==> src/rtl/ball_pkg.sv <==
// Shared types, constants and the step-period helper for the ball mover.
package ball_pkg;

  localparam int LEDS = 10;

  typedef enum logic [1:0] {
    SERVE = 2'd0,
    RUN   = 2'd1,
    OUT   = 2'd2
  } state_t;

  localparam logic DIR_UP   = 1'b0;
  localparam logic DIR_DOWN = 1'b1;

  // Faster speeds give shorter periods: speed 3 -> one tick unit, speed 0 -> four.
  function automatic logic [31:0] period(input logic [1:0] speed, input logic [31:0] tick_base);
    return tick_base * (32'd4 - {30'd0, speed});
  endfunction

endpackage

==> src/rtl/ball_mover_step_timer.sv <==
// Loadable down-counter that flags the cycle on which the current step period ends.
module step_timer #(
  parameter int TW = 32
) (
  input  logic          clk,
  input  logic          rst_n,
  input  logic          load,
  input  logic [TW-1:0] load_val,
  input  logic          enable,
  output logic          expire
);

  logic [TW-1:0] count_reg;

  always_ff @(posedge clk or negedge rst_n) begin
    if (!rst_n) begin
      count_reg <= '0;
    end else if (load) begin
      count_reg <= load_val;
    end else if (enable && count_reg != '0) begin
      count_reg <= count_reg - 1'b1;
    end
  end

  // The owner reloads on expiry, so the count never sits at 1 for more than one enabled cycle.
  assign expire = enable && (count_reg == TW'(1));

endmodule

==> src/rtl/ball_mover.sv <==
// Ball position FSM: serve parking, timed stepping, edge-of-court miss reporting.
// Optional rally counter output is built when BALL_MOVER_RALLY_EN is defined.
module ball_mover #(
  parameter int LEDS      = ball_pkg::LEDS,
  parameter int TICK_BASE = 12500000,
  parameter int TW        = 32
) (
  input  logic            clk,
  input  logic            rst_n,
  input  logic [1:0]      speed,
  input  logic            direction,
  input  logic            halt,
  input  logic            rstball,
  input  logic            ball,
  output logic [LEDS-1:0] position,
  output logic            outside,
  output logic            winner
`ifdef BALL_MOVER_RALLY_EN
  ,
  output logic [7:0]      rally_cnt
`endif
);

  import ball_pkg::*;

  state_t          state_reg, state_next;
  logic [LEDS-1:0] pos_reg, pos_next, park;
  logic            winner_reg, winner_next;
  logic            dir_reg;
  logic [1:0]      speed_reg;
  logic            changed, run_go, expire, do_step, at_edge;
  logic            t_load, t_enable;
  logic [TW-1:0]   t_val, period_now;

  assign park       = ball ? LEDS'(1) : (LEDS'(1) << (LEDS - 1));
  assign changed    = (direction != dir_reg) || (speed != speed_reg);
  assign run_go     = (state_reg == RUN) && !halt && !rstball;
  // A hit (direction or speed change) restarts the period instead of stepping.
  assign do_step    = run_go && !changed && expire;
  assign at_edge    = (direction == DIR_UP) ? pos_reg[LEDS-1] : pos_reg[0];
  assign period_now = TW'(period(speed, 32'(TICK_BASE)));

  step_timer #(.TW(TW)) u_timer (
    .clk      (clk),
    .rst_n    (rst_n),
    .load     (t_load),
    .load_val (t_val),
    .enable   (t_enable),
    .expire   (expire)
  );

  always_ff @(posedge clk or negedge rst_n) begin
    if (!rst_n) begin
      state_reg  <= SERVE;
      pos_reg    <= LEDS'(1);
      winner_reg <= 1'b0;
      dir_reg    <= 1'b0;
      speed_reg  <= 2'd0;
    end else begin
      state_reg  <= state_next;
      pos_reg    <= pos_next;
      winner_reg <= winner_next;
      dir_reg    <= direction;
      speed_reg  <= speed;
    end
  end

  always_comb begin
    state_next = state_reg;
    if (rstball) begin
      state_next = SERVE;
    end else begin
      case (state_reg)
        SERVE:   if (!halt) state_next = RUN;
        RUN:     if (do_step && at_edge) state_next = OUT;
        OUT:     state_next = SERVE;
        default: state_next = SERVE;
      endcase
    end
  end

  always_comb begin
    pos_next    = pos_reg;
    winner_next = winner_reg;
    t_enable    = (state_reg == RUN) && !halt;
    t_load      = (state_reg != RUN) || rstball || (!halt && (changed || expire));
    t_val       = (state_next == RUN) ? period_now : '0;
    if (state_next == SERVE) begin
      pos_next = park;
    end else if (state_next == OUT) begin
      pos_next    = '0;
      winner_next = (direction == DIR_UP);
    end else if (do_step) begin
      pos_next = (direction == DIR_UP) ? (pos_reg << 1) : (pos_reg >> 1);
    end
  end

  always_comb begin
    position = pos_reg;
    outside  = (state_reg == OUT);
    winner   = winner_reg;
  end

`ifdef BALL_MOVER_RALLY_EN
  logic [7:0] rally_reg;

  always_ff @(posedge clk or negedge rst_n) begin
    if (!rst_n) begin
      rally_reg <= 8'd0;
    end else if (state_next == SERVE) begin
      rally_reg <= 8'd0;
    end else if (state_reg == RUN && direction != dir_reg && rally_reg != 8'hFF) begin
      rally_reg <= rally_reg + 8'd1;
    end
  end

  assign rally_cnt = rally_reg;
`endif

endmodule

==> config.mk <==
export PLATFORM = asap7
export DESIGN_NAME = ball_mover
export DESIGN_NICKNAME = d
export VERILOG_FILES = /design/src/rtl/ball_pkg.sv /design/src/rtl/ball_mover_step_timer.sv /design/src/rtl/ball_mover.sv
export SDC_FILE = /design/constraint.sdc
export NUM_CORES = 1
export LEC_CHECK = 0
export ABC_AREA = 1
export BUFFER_PORTS_ARGS = -buffer_cell BUFx2_ASAP7_75t_R
export CAP_MARGIN = 20
export CORE_MARGIN = 1
export CORE_UTILIZATION = 30
export CORNER = WC
export CTS_CLUSTER_SIZE = 14
export DETAILED_ROUTE_END_ITERATION = 10
export HOLD_SLACK_MARGIN = 6.0
export PLACE_DENSITY_LB_ADDON = 0.2
export RECOVER_POWER = 100
export SETUP_SLACK_MARGIN = 10.0
export SYNTH_ARGS = -nofsm -noshare
export SYNTH_HDL_FRONTEND = slang
export SYNTH_HIERARCHICAL = 1
export SYNTH_MINIMUM_KEEP_SIZE = 0
export SYNTH_SLANG_ARGS = --single-unit
==> constraint.sdc <==
# times in ps, capacitances in fF
create_clock -name clk -period 830 [get_ports clk]
set_input_delay 124.5 -clock clk [delete_from_list [all_inputs] [get_ports clk]]
set_output_delay 124.5 -clock clk [all_outputs]
set_load 0.5 [all_outputs]
Word level (Yosys, flattened, before mapping) --
Index checks and enable logic that the tools add are counted.
Word-level totals: register bits 48, input port bits 8, output and inout bits 12, word-level logic and storage cells 53
Cells by class: $add $sub $neg 2, multiply operators 1, equality and inequality tests 8, mux-type cells 13, bitwise logic cells 2, reductions and logical operators 21
Operators with widths (count):
- 32-bit two-way mux | 3
- 10-bit two-way mux | 5
- 32-bit by 1-bit == test with 1-bit output, second input constant | 1
- 19-bit by 32-bit multiplier with 27-bit output, first input constant | 1
- 32-bit nonzero test | 1
- 32-bit by 1-bit subtractor with 32-bit output, second input constant | 1
- 1-bit logical AND | 8
- 2-bit two-way mux | 3
- 2-bit by 1-bit == test with 1-bit output, second input constant | 2
- 2-bit == test, second input constant | 2
- 2-bit logical NOT | 2
- 1-bit logical OR | 4
- 2-bit case mux with 2 select lines | 1
- 3-bit by 2-bit subtractor with 4-bit output, first input constant | 1
- 1-bit logical NOT | 3
- 3-bit nonzero test | 1
- 2-bit by 1-bit inequality test with 1-bit output, second input constant | 1
- 2-bit inequality test | 1
- 1-bit NOT | 2
- 2-bit AND reduction | 1
- 2-bit nonzero test | 1
- 1-bit two-way mux | 1
- 1-bit inequality test | 1

Logic depth before layout (Yosys ltp) --
Gate-level depths: netlist (run 1).
word-level depth 12, depth in mapped cells 16, gate-level depth less buffers 16

By module --
The synthesis (run 1) kept the hierarchy.
By module, submodules not included:
- step_timer | times used 1, cells each 376, area an instance 45.592 um2, sequential area each 12.131 um2
- ball_mover | times used 1, cells each 134, area an instance 16.636 um2, sequential area each 6.065 um2

Worst setup path after synthesis (run 1) --
Ideal clock, no wire load.
kind reg2reg, start reg u_timer.count_reg[16], end reg u_timer.count_reg[25], setup time 36.2 ps, arrival time 618.2 ps, data required time 793.8 ps, setup slack 175.7 ps, cell stages (with the launch flop) 13, buffers on the path 1, period minus slack after synthesis 654.3 ps, path through DFFASRHQNx1 > NAND2x1 > NOR2x1 > NAND2x1 > NOR2x1 > AND3x1 > AND2x2 > OR3x1 > AO21x1 > AOI211x1 > BUFx2 > OAI21x1 > NAND2x1
On the way: elaborated cells between the ends (all ways) 18, those cells by class 1 x add/sub; 2 x eq/ne; 6 x mux; 9 x reduce/logical
RTL lines:
- from (decl) | line ball_mover_step_timer.sv:13 | logic [TW-1:0] count_reg;
- from (signal assigned) | line ball_mover_step_timer.sv:19 | count_reg <= load_val;
- from (signal assigned) | line ball_mover_step_timer.sv:21 | count_reg <= count_reg - 1'b1;
- 32-bit by 1-bit == test with 1-bit output * | line ball_mover_step_timer.sv:26 | assign expire = enable && (count_reg == TW'(1));
- 1-bit logical AND * | line ball_mover_step_timer.sv:26
- named net expire | line ball_mover.sv:31 | logic changed, run_go, expire, do_step, at_edge;
- 1-bit logical OR * | line ball_mover.sv:86 | t_load = (state_reg != RUN) || rstball || (!halt && (changed || expire));
- 1-bit logical AND * | line ball_mover.sv:86
- 1-bit logical OR * | line ball_mover.sv:86
- named net t_load | line ball_mover.sv:32 | logic t_load, t_enable;
- 32-bit two-way mux / 2-bit nonzero test (equally long branches)
The timed path passes the listed nets; every way through them passes the cells marked *. The select of a mux whose other input is x is not followed. A chain may end at the register's enable or synchronous reset.

Worst setup path in the final report (run 1) --
start reg u_timer.count_reg[19], end reg u_timer.count_reg[27]
Same word-level chain as after synthesis.

==> results of run 1 <==
-- metal layers --
layer	part of all wire, %	routed length [microns]	global-route usage (%)
M2	44	554	14.5
M3	50	636	12.3
M4	4.9	62	1.46
M5	1.0	13	1.15
M6	0	0	0
M7	0	0	0
-- per-stage QoR --
stage	setup slack [ps]	util (%)	std cells	area (sq um)	power [uW]
finish	108	33.7	696	69.2	125
global route	70.2	33.7	696	69.2	131
CTS	146	33.7	696	69.4	126
detailed placement	130	33.3	688	68.5	93.3
global placement	136	33.3	688	68.5	93.1
floorplan	176	-	568	64.8	87.0
-- cell usage after synthesis --
cell type,count
NAND3x1,11
DFFASRHQNx1,48
AO21x1,18
BUFx12f,2
OAI21x1,29
XOR2x2,18
AOI21x1,37
BUFx6f,2
NAND2x1,102
INVx2,2
AND2x2,26
AO22x1,1
OA21x2,14
NOR2x2,6
BUFx2,10
OR3x1,1
OAI22x1,2
AOI211x1,1
OR2x2,5
INVx1,60
AND2x4,1
TIEHIx1,2
AND3x1,17
XNOR2x2,1
AND4x1,1
NAND2x2,19
NOR2x1,71
BUFx3,1
TIELOx1,1
OR4x1,1
-- power by group --
group	leakage [uW]	internal (uW)	switching [uW]	total (uW)
Clock	0.0150	13.4	19.8	33.3
Combinational	0.517	16.1	27.8	44.5
Sequential	0.104	41.8	5.38	47.3
Total	0.636	71.4	53.0	125
-- logic make-up after synthesis --
logic type | Yosys count | share of synthesized area (%)
flops | 48 | 29.2
other cells | 3 | 0.211
compound gates | 102 | 18.2
buf+inv | 77 | 7.03
simple gates | 261 | 40.5
xor+xnor | 19 | 4.90
-- cells in the final DEF, fill, tap and decap left out --
cell	count
NAND2x2	18
OA21x2	14
INVx4	1
NOR2x2	6
DFFASRHQNx1	48
AO22x1	1
NAND2x1	103
XOR2x2	18
TIEHIx1	48
BUFx6f	1
AND2x2	26
AOI21x1	37
OR3x1	1
AND3x1	17
XNOR2x2	1
INVx3	1
OR2x2	5
BUFx4	5
NOR2x1	71
TIELOx1	13
NAND3x1	11
AO21x1	18
OR4x1	1
AOI211x1	1
AND2x4	1
INVx1	62
AND4x1	1
OAI22x1	2
BUFx2	28
OAI21x1	29
BUFx10	1
-- how the worst max path moves through the flow --
stage / startpoint / end / slack, ps
final: u_timer/count_reg[19] / u_timer/count_reg[27] / 108
after global routing: u_timer/count_reg[19] / u_timer/count_reg[23] / 70
after CTS: u_timer/count_reg[18] / u_timer/count_reg[7] / 146
after detailed placement: halt / u_timer/count_reg[5] / 130
after global placement: halt / u_timer/count_reg[5] / 136
after floorplan: u_timer/count_reg[16] / u_timer/count_reg[25] / 176
-- cell type report --
class                           count  area [sq um]  share of cell area (%)
Inverter                           62          2.71                    3.92
Clock buffer                        6         0.714                    1.03
Tap cell                          106          3.09                    4.47
Multi-Input combinational cell    382          39.5                    57.0
Tie cell                           61          2.67                    3.86
Sequential cell                    48          18.2                    26.3
Clock inverter                      2         0.160                   0.232
Timing Repair Buffer               29          2.19                    3.16
==> run metrics, run 1 <==
status completed; DRC Markers 0; FF-to-FF setup slack 108 ps; post-CTS sizing 0; Ys Warns 33; largest cells by area after synthesis DFFASRHQNx1, NAND2x1, NOR2x1; Netlist cell types 30; Yosys top cell area share roughly 29%; Mapped Area approximately 62 sq um; clk sink count 48; Inserted Diodes 0; Fin. Hold Viols 0; row count 53; Period minus WS final about 720 ps; reg-to-reg endpoint u_timer/count_reg[27]; Layout fillers ~1000; cells on worst reg2reg path 12; gpl congestion ~0.55; most used cell, CP NAND2x1; cell taking the most area after synthesis DFFASRHQNx1; Top Ports 20; DRT iter0 DRCs 55; I/O Buffers 19; Starting Density between 30% and 40%; first-pass GRT wire length between 2000 and 2500 microns; full die area 269 sq um; clock latency on the worst-skew pair 89 ps; postcts setup bufs 0; Max Clk Rate approximately 1.4 GHz; Syn Area/Cell about 0.12 sq um; # hold bufs at CTS 0; max FFs per register 32; worst endpoint data arrival time about 780 ps; RSZ-0062 raised after global routing no; core area ~210 sq um; GRT Resource Usage Total 6.07%; HP Start speed[0]; Critical Path End Type flop; DP Wirelength 977 microns; Vias 4151; leakage approximately 0.64 uW; root buf cell BUFx4; skew final between 5 and 6 ps; PwrDens between 1500 and 2000 nW/um^2; type of the worst setup path reg2reg; grt ovf 0; H-tree depth 2; register bit total from synthesis 48; post-synthesis sequential area ratio between 20% and 30%; Area Overhead vs Synth 11.2%; Slew headroom around 37%; crit-path cells NAND2x1, NOR2x1, NAND2x1, NOR2x1, AND3x1, AND2x2, OR3x1, AO21x1, NOR2x2, BUFx2, AOI21x1, NAND2x1; vias in the first global route 3981; WHS Endpoint speed_reg[0]; endpoints failing setup 0; Mapped Cells 510; Worst-path clk slew about 45 ps; Peak supply drop just over 0.0008 V; R2R Path Start u_timer/count_reg[19]; CTS buffer count 5; WHS Path Cells 1; Total Negative Setup Slacks 0 ps; Die Ht approximately 16 microns; data required time of the critical path around 900 ps; maximum number of pins on one net before global-route repair 29; maximum fanout along the worst path 12; average wire per standard cell 1.82 microns; Antenna Violating Nets Remaining 0; fin. max-slew vios 0; crit share post-route a little under 90%; Worst Max-Slew Pin Slew between 200 and 250 ps; share of cells above drive strength 1 a little over a fifth; Fin Hold WS roughly 43 ps; Max-cap violations 0; CP bufs+invs 1; CP max stage delay around 120 ps; crit path launch type flop; HP Class in2reg; First-pass DRT Iterations 2; Crit path depth 12; CTS tree built; Crit-path slowest cell DFFASRHQNx1; vias per inst between 5 and 6; Die Wd approximately 16 microns; final net count just under 600; Clock Tree Buf Depth 2; routed wire length between 1000 and 1500 microns; Worst path top cell family by delay simple AND/OR/NAND/NOR gates
Power figures use the tool's default switching activity.
==> run 2, diff against run 1 <==
Settings changed: PLACE_DENSITY set to 0.54, PLACE_DENSITY_LB_ADDON 0.2 to unset.
==> run 2 against run 1 <==
- first-iteration DRC count is 1.8% higher
- die area stayed put
- sequential cell count stayed put
- fmax is 4.2% lower
- clock-buffer cell count is 1 lower
- total power is 2.1% lower
- highest routed layer unchanged
==> run metrics, run 2 (synthesized netlist as in run 1, its figures left out) <==
Fin. Hold Viols 0 (unchanged); Power Total 122 uW (-2.1%); R2R Path Start u_timer/count_reg[19]; Period minus WS final 754 ps (+31.7 ps); post-CTS sizing 0 (unchanged); root buf cell BUFx4; PwrDens 1780 nW/um^2 (-1.4%); core area 206 sq um (unchanged); RSZ-0062 raised after global routing no; register area 18.2 sq um (unchanged); Design Area, Final 68.7 sq um (-0.70%); Post-DP Area 68.2 sq um (-0.34%); Inserted Diodes 0 (unchanged); full die area 269 sq um (unchanged); maximum number of pins on one net before global-route repair 30 (+3.4%); row count 53 (unchanged); most used cell, CP NOR2x1; crit path launch type flop; Top Ports 20 (unchanged); data required time of the critical path 891 ps (about the same); GRT Resource Usage Total 5.99% (-0.076 points); Die Ht 16.4 microns (unchanged); final core occ 33.4% (-0.23 points); Area Overhead vs Synth 10.4%; Starting Density 30.3% (unchanged); gpl congestion 0.533 (-3.6%); type of the worst setup path reg2reg; Vias 4233 (+2.0%); vias in the first global route 4135 (+3.9%); CTS tree built; worst endpoint data arrival time 815 ps (+31 ps); max FFs per register 32 (unchanged); First-pass DRT Iterations 4 (+2); Worst-path clk slew 50 ps (+4 ps); first-pass GRT wire length 2040 microns (+0.54%); Max Clk Rate 1.33 GHz (-4.2%); vias per inst 6.10 (+2.3%); grt ovf 0 (unchanged); cells on worst reg2reg path 12 (unchanged); leakage 0.626 uW (-1.6%); clk sink count 48 (unchanged); DRT iter0 DRCs 56 (+1.8%); average wire per standard cell 1.79 microns (-1.5%); DRC Markers 0 (unchanged); fin. max-slew vios 0 (unchanged); Setup crit start u_timer/count_reg[19]; Critical Path End Type flop; Die Wd 16.4 microns (unchanged); Worst Max-Slew Pin Slew 217 ps (+15.0 ps); Layout fillers 1017 (+0.49%); I/O Buffers 19 (unchanged); endpoints failing setup 0 (unchanged); share of cells above drive strength 1 20.6% (-0.78 points); Final WS setup 76.1 ps (-31.7 ps); CP endpoint u_timer/count_reg[7]; final net count 595 (-0.34%); skew final 8.11 ps (+2.66 ps); status completed; postcts setup bufs 0 (unchanged); multi-input logic area 39.2 sq um (-0.55%); FF-to-FF setup slack 76 ps (-32 ps); routed wire length 1240 microns (-1.8%); Crit-path slowest cell DFFASRHQNx1; DP Wirelength 938 microns (-4.0%); HP Start speed[0]; H-tree depth 2 (unchanged); Clock Tree Buf Depth 2 (unchanged); Max-cap violations 0 (unchanged); crit-path cells NAND2x1, NOR2x1, NAND2x1, NOR2x1, AND3x1, AND2x2, OR3x1, AO21x2, NOR2x1, BUFx5, NOR2x1, AOI21x1; Antenna Violating Nets Remaining 0 (unchanged); crit share post-route 90.8% (+3.8 points); worst slack, placed 95.0 ps (-34.6 ps); HP Class in2reg; highest-count cells in the layout ignoring fill and taps NAND2x1, NOR2x1, INVx1; CP max stage delay 126 ps (+3 ps); CTS buffer count 5 (unchanged); Peak supply drop 0.000608 V (-26%); most common cell after layout, fill and taps aside NAND2x1; Total Negative Setup Slacks 0 ps (unchanged); Slew headroom 32.0% (-4.7 points); # hold bufs at CTS 0 (unchanged); clock latency on the worst-skew pair 90 ps (+2 ps); maximum fanout along the worst path 24 (+12); reg-to-reg endpoint u_timer/count_reg[7]; WHS Path Cells 1 (unchanged)
-- run 2: routing by layer --
| layer | share of wire [%] | up-vias | global-route usage [%] | wire length, microns |
|---|---|---|---|---|
| M1 | - | 1681 | - | - |
| M2 | 43 | 2409 | 14.2 | 537 |
| M3 | 50 | 129 | 12.2 | 622 |
| M4 | 5.6 | 14 | 1.57 | 69 |
| M5 | 1.0 | 0 | 1.10 | 13 |
| M6 | 0 | 0 | 0 | 0 |
| M7 | 0 | - | 0 | 0 |
-- run 2: how the worst min path moves through the flow --
stage	to
floorplan	position[0]
global placement	winner
detailed placement	winner
CTS	speed_reg[0]
global route	speed_reg[0]
finish	speed_reg[0]
-- run 2: report_power, final --
part / leakage [uW] / internal (uW) / switching, uW
Combinational: 0.509 / 16.0 / 27.5
Sequential: 0.104 / 41.8 / 5.31
Clock: 0.0128 / 10.3 / 20.8
Total: 0.626 / 68.1 / 53.6
-- run 2: metrics by stage --
stage               hold WS [ps]  cells
floorplan                   81.7    568
global placement             101    686
detailed placement           101    686
CTS                         36.7    694
global route                33.6    694
finish                      39.6    694
-- run 2: area by class of cell --
cell class	instances	share of cell area (%)
clock inverters	3	0.403
tie cells	61	3.88
inverters	62	3.95
multi-input cells	382	57.1
repair buffers	27	2.93
clock buffers	5	0.743
well taps	106	4.50
flip-flops and latches	48	26.5
-- run 2: worst max-delay path, delay by kind of cell, from the launching register on --
family / cells / cell delay (ps)
AOI/OAI and AO/OA: 2 / 87
and+or+nand+nor: 9 / 402
DFF: 1 / 126
buffers and inverters: 1 / 102
==> run 3, diff against run 2 <==
Settings changed: SYNTH_HIERARCHICAL 1 to unset, SYNTH_MINIMUM_KEEP_SIZE 0 to unset.
==> run 3 against run 2 <==
- clock skew increased by 0.21 ps
- setup slack improved by 65 ps
- global-route usage decreased by 0.26 points
- critical path depth decreased by 3
- sequential power decreased by 8.3%
- total power decreased by 0.76%
- die area decreased by 15%
- synthesized cell count decreased by 21%
- clock power increased by 2%
- critical endpoint is now u_timer.count_reg[27]
==> run metrics, run 3 <==
WHS Path Cells 1 (unchanged); Total Negative Setup Slacks 0 ps (unchanged); most used cell, CP NAND2x1; Ys Warns 1 (-97%); Fin. Hold Viols 0 (unchanged); maximum fanout along the worst path 19 (-21%); RSZ-0062 raised after global routing no; most frequent cell after synthesis NOR2x1; Netlist cell types 27 (-10%); Primary FF master, synth DFFASRHQNx1; switching share of power 42.6% (-1.2 points); leakage 0.584 uW (-6.6%); average wire per standard cell 1.82 microns (+1.7%); Async SR Flop Fraction 100% (unchanged); Mapped Cells 405 (-21%); post-CTS sizing 0 (unchanged); Slew headroom 2.14% (-30 points); Max-cap violations 0 (unchanged); postcts setup bufs 0 (unchanged); placed insts 558 (-19%); Die Wd 15.2 microns (-7.6%); fin. max-slew vios 0 (unchanged); Crit path depth 9 (-3); root buf cell BUFx4; crit path launch type flop; Power Total 121 uW (-0.76%); H-tree depth 2 (unchanged); Worst Max-Slew Pin Slew 313 ps (+95.7 ps); crit-path cells NAND2x1, NOR2x1, NAND2x1, NOR2x1, AOI21x1, AND2x2, NAND2x1, AND2x2, NOR3x1; DRT iter0 DRCs 93 (+66%); data required time of the critical path 887 ps (-4 ps); type of the worst setup path reg2reg; first-pass GRT wire length 1670 microns (-18%); cells on worst reg2reg path 9 (-3); gpl congestion 0.551 (+3.4%); HP Class in2reg; Pint 69.1 uW (+1.4%); Period minus WS final 689 ps (-64.5 ps); I/O Buffers 19 (unchanged); Inserted Diodes 0 (unchanged); row count 48 (-9.4%); post-synthesis sequential area ratio 35.0% (+5.8 points); crit share post-route 83.1% (-7.8 points); clock latency on the worst-skew pair 89 ps (about the same); Mapped Area 52.0 sq um (-16%); Worst path top cell family by delay simple AND/OR/NAND/NOR gates; sw power 51.8 uW (-3.4%); CTS tree built; First-pass DRT Iterations 3 (-1); Worst-path clk slew 47 ps (-2 ps); CP max stage delay 126 ps (about the same); highest-count cells in the layout ignoring fill and taps NOR2x1, INVx1, DFFASRHQNx1, TIEHIx1, NAND2x1; core area 170 sq um (-17%); Yosys top cell area share 35.0% (+5.8 points); Die Ht 15.2 microns (-7.6%); maximum number of pins on one net before global-route repair 28 (-6.7%); vias in the first global route 3361 (-19%); register share of total power 35.6% (-3.0 points); worst endpoint data arrival time 746 ps (-69 ps); GRT Resource Usage Total 5.73% (-0.26 points); cell taking the most area after synthesis DFFASRHQNx1; Antenna Violating Nets Remaining 0 (unchanged); # hold bufs at CTS 0 (unchanged); Clock Tree Buf Depth 2 (unchanged); Comb power frac 38.3% (+2.3 points); clock power share 26.1% (+0.7 points); Peak supply drop 0.000749 V (+23%); Syn Area/Cell 0.128 sq um (+5.2%); routed wire length 1030 microns (-17%); status completed; Top Ports 20 (unchanged); PwrDens 2090 nW/um^2 (+17%); Crit-path slowest cell AOI21x1; endpoints failing setup 0 (unchanged); CTS buffer count 5 (unchanged); final net count 477 (-20%); DP Wirelength 750 microns (-20%); CP bufs+invs 0 (-1); vias per inst 6.29 (+3.1%); largest cells by area after synthesis DFFASRHQNx1, NOR2x1, NAND2x1; full die area 230 sq um (-15%); final core occ 34.1% (+0.71 points); Post-DP Area 57.4 sq um (-16%); Starting Density 30.6% (+0.28 points); register bit total from synthesis 48 (unchanged); most frequent cells after synthesis NOR2x1, INVx1, DFFASRHQNx1; Critical Path End Type flop; most common cell after layout, fill and taps aside NOR2x1; share of cells above drive strength 1 19.8% (-0.79 points); Area Overhead vs Synth 11.7%; skew final 8.32 ps (+0.214 ps); grt ovf 0 (unchanged); clk sink count 48 (unchanged); Vias 3559 (-16%); Layout fillers 863 (-15%); Design Area, Final 58.1 sq um (-16%); fin cells 566 (-18%); DRC Markers 0 (unchanged); Max Clk Rate 1.45 GHz (+9.4%); max FFs per register 32 (unchanged)
==> run 3: cell types whose count changed after synthesis, moves of 5 or more <==
cell and delta:
NAND2x1 -60, AO21x1 +21, NOR2x1 -21, INVx1 -11
NAND2x2 -11, OA21x2 -8, OAI21x1 -8, OR3x1 +7
AOI21x1 -6, NOR3x1 +6, AND4x1 +5, NAND3x1 -5
OR2x2 -5
==> run 3: path summary, 6_finish.rpt <==
kind | startpoint | endpoint | slack (ps)
worst max-delay path | u_timer.count_reg[0] | u_timer.count_reg[27] | 141
worst min-delay path | speed[0] | speed_reg[0] | 47
worst max register to register | u_timer.count_reg[0] | u_timer.count_reg[27] | 141
worst min register to register | u_timer.count_reg[9] | u_timer.count_reg[9] | 96
max in group asynchronous | rst_n | u_timer.count_reg[1] | 591
min in group asynchronous | rst_n | winner | 54
==> run 3: metal layers <==
layer	track usage [%]	up-vias	routed length (microns)
M7	0	-	0
M6	0	0	0
M5	1.72	0	21
M4	1.35	16	58
M3	11.3	124	518
M2	13.5	2037	433
M1	-	1382	-
==> run 3: per-stage QoR <==
stage / setup slack (ps) / hold WS [ps]
6_report: 141 / 46.9
5_1_grt: 101 / 40.7
4_1_cts: 180 / 44.4
3_5_place_dp: 148 / 97.4
3_3_place_gp: 160 / 95.9
2_1_floorplan: 304 / 81.7
==> run 3: power groups by stage <==
| stage | Clock (uW) | Sequential [uW] | Combinational [uW] |
|---|---|---|---|
| 2_1_floorplan | 0 | 43.9 | 40.7 |
| 6_report | 31.7 | 43.3 | 46.5 |
| 3_5_place_dp | 0 | 44.4 | 47.1 |
| 5_1_grt | 34.3 | 43.5 | 49.1 |
| 4_1_cts | 32.6 | 43.4 | 47.2 |
| 3_3_place_gp | 0 | 44.4 | 46.8 |
==> run 3: cell type report <==
| cell class | instances | area [sq um] | share of cell area [%] |
|---|---|---|---|
| Multi-Input combinational cell | 292 | 30.2 | 51.9 |
| Tie cell | 48 | 2.10 | 3.62 |
| Inverter | 51 | 2.27 | 3.92 |
| Timing Repair Buffer | 23 | 1.68 | 2.89 |
| Clock inverter | 2 | 0.175 | 0.301 |
| Sequential cell | 48 | 18.2 | 31.3 |
| Tap cell | 96 | 2.80 | 4.82 |
| Clock buffer | 6 | 0.685 | 1.18 |
==> run 3: logic make-up after synthesis <==
group	after synthesis	share of synthesized area (%)
AOI/OAI and AO/OA	99	20.0
xor gates and xnor gates	17	5.25
buffers and inverters	64	6.43
DFF	48	35.0
other	1	0.0842
and+or+nand+nor	176	33.2
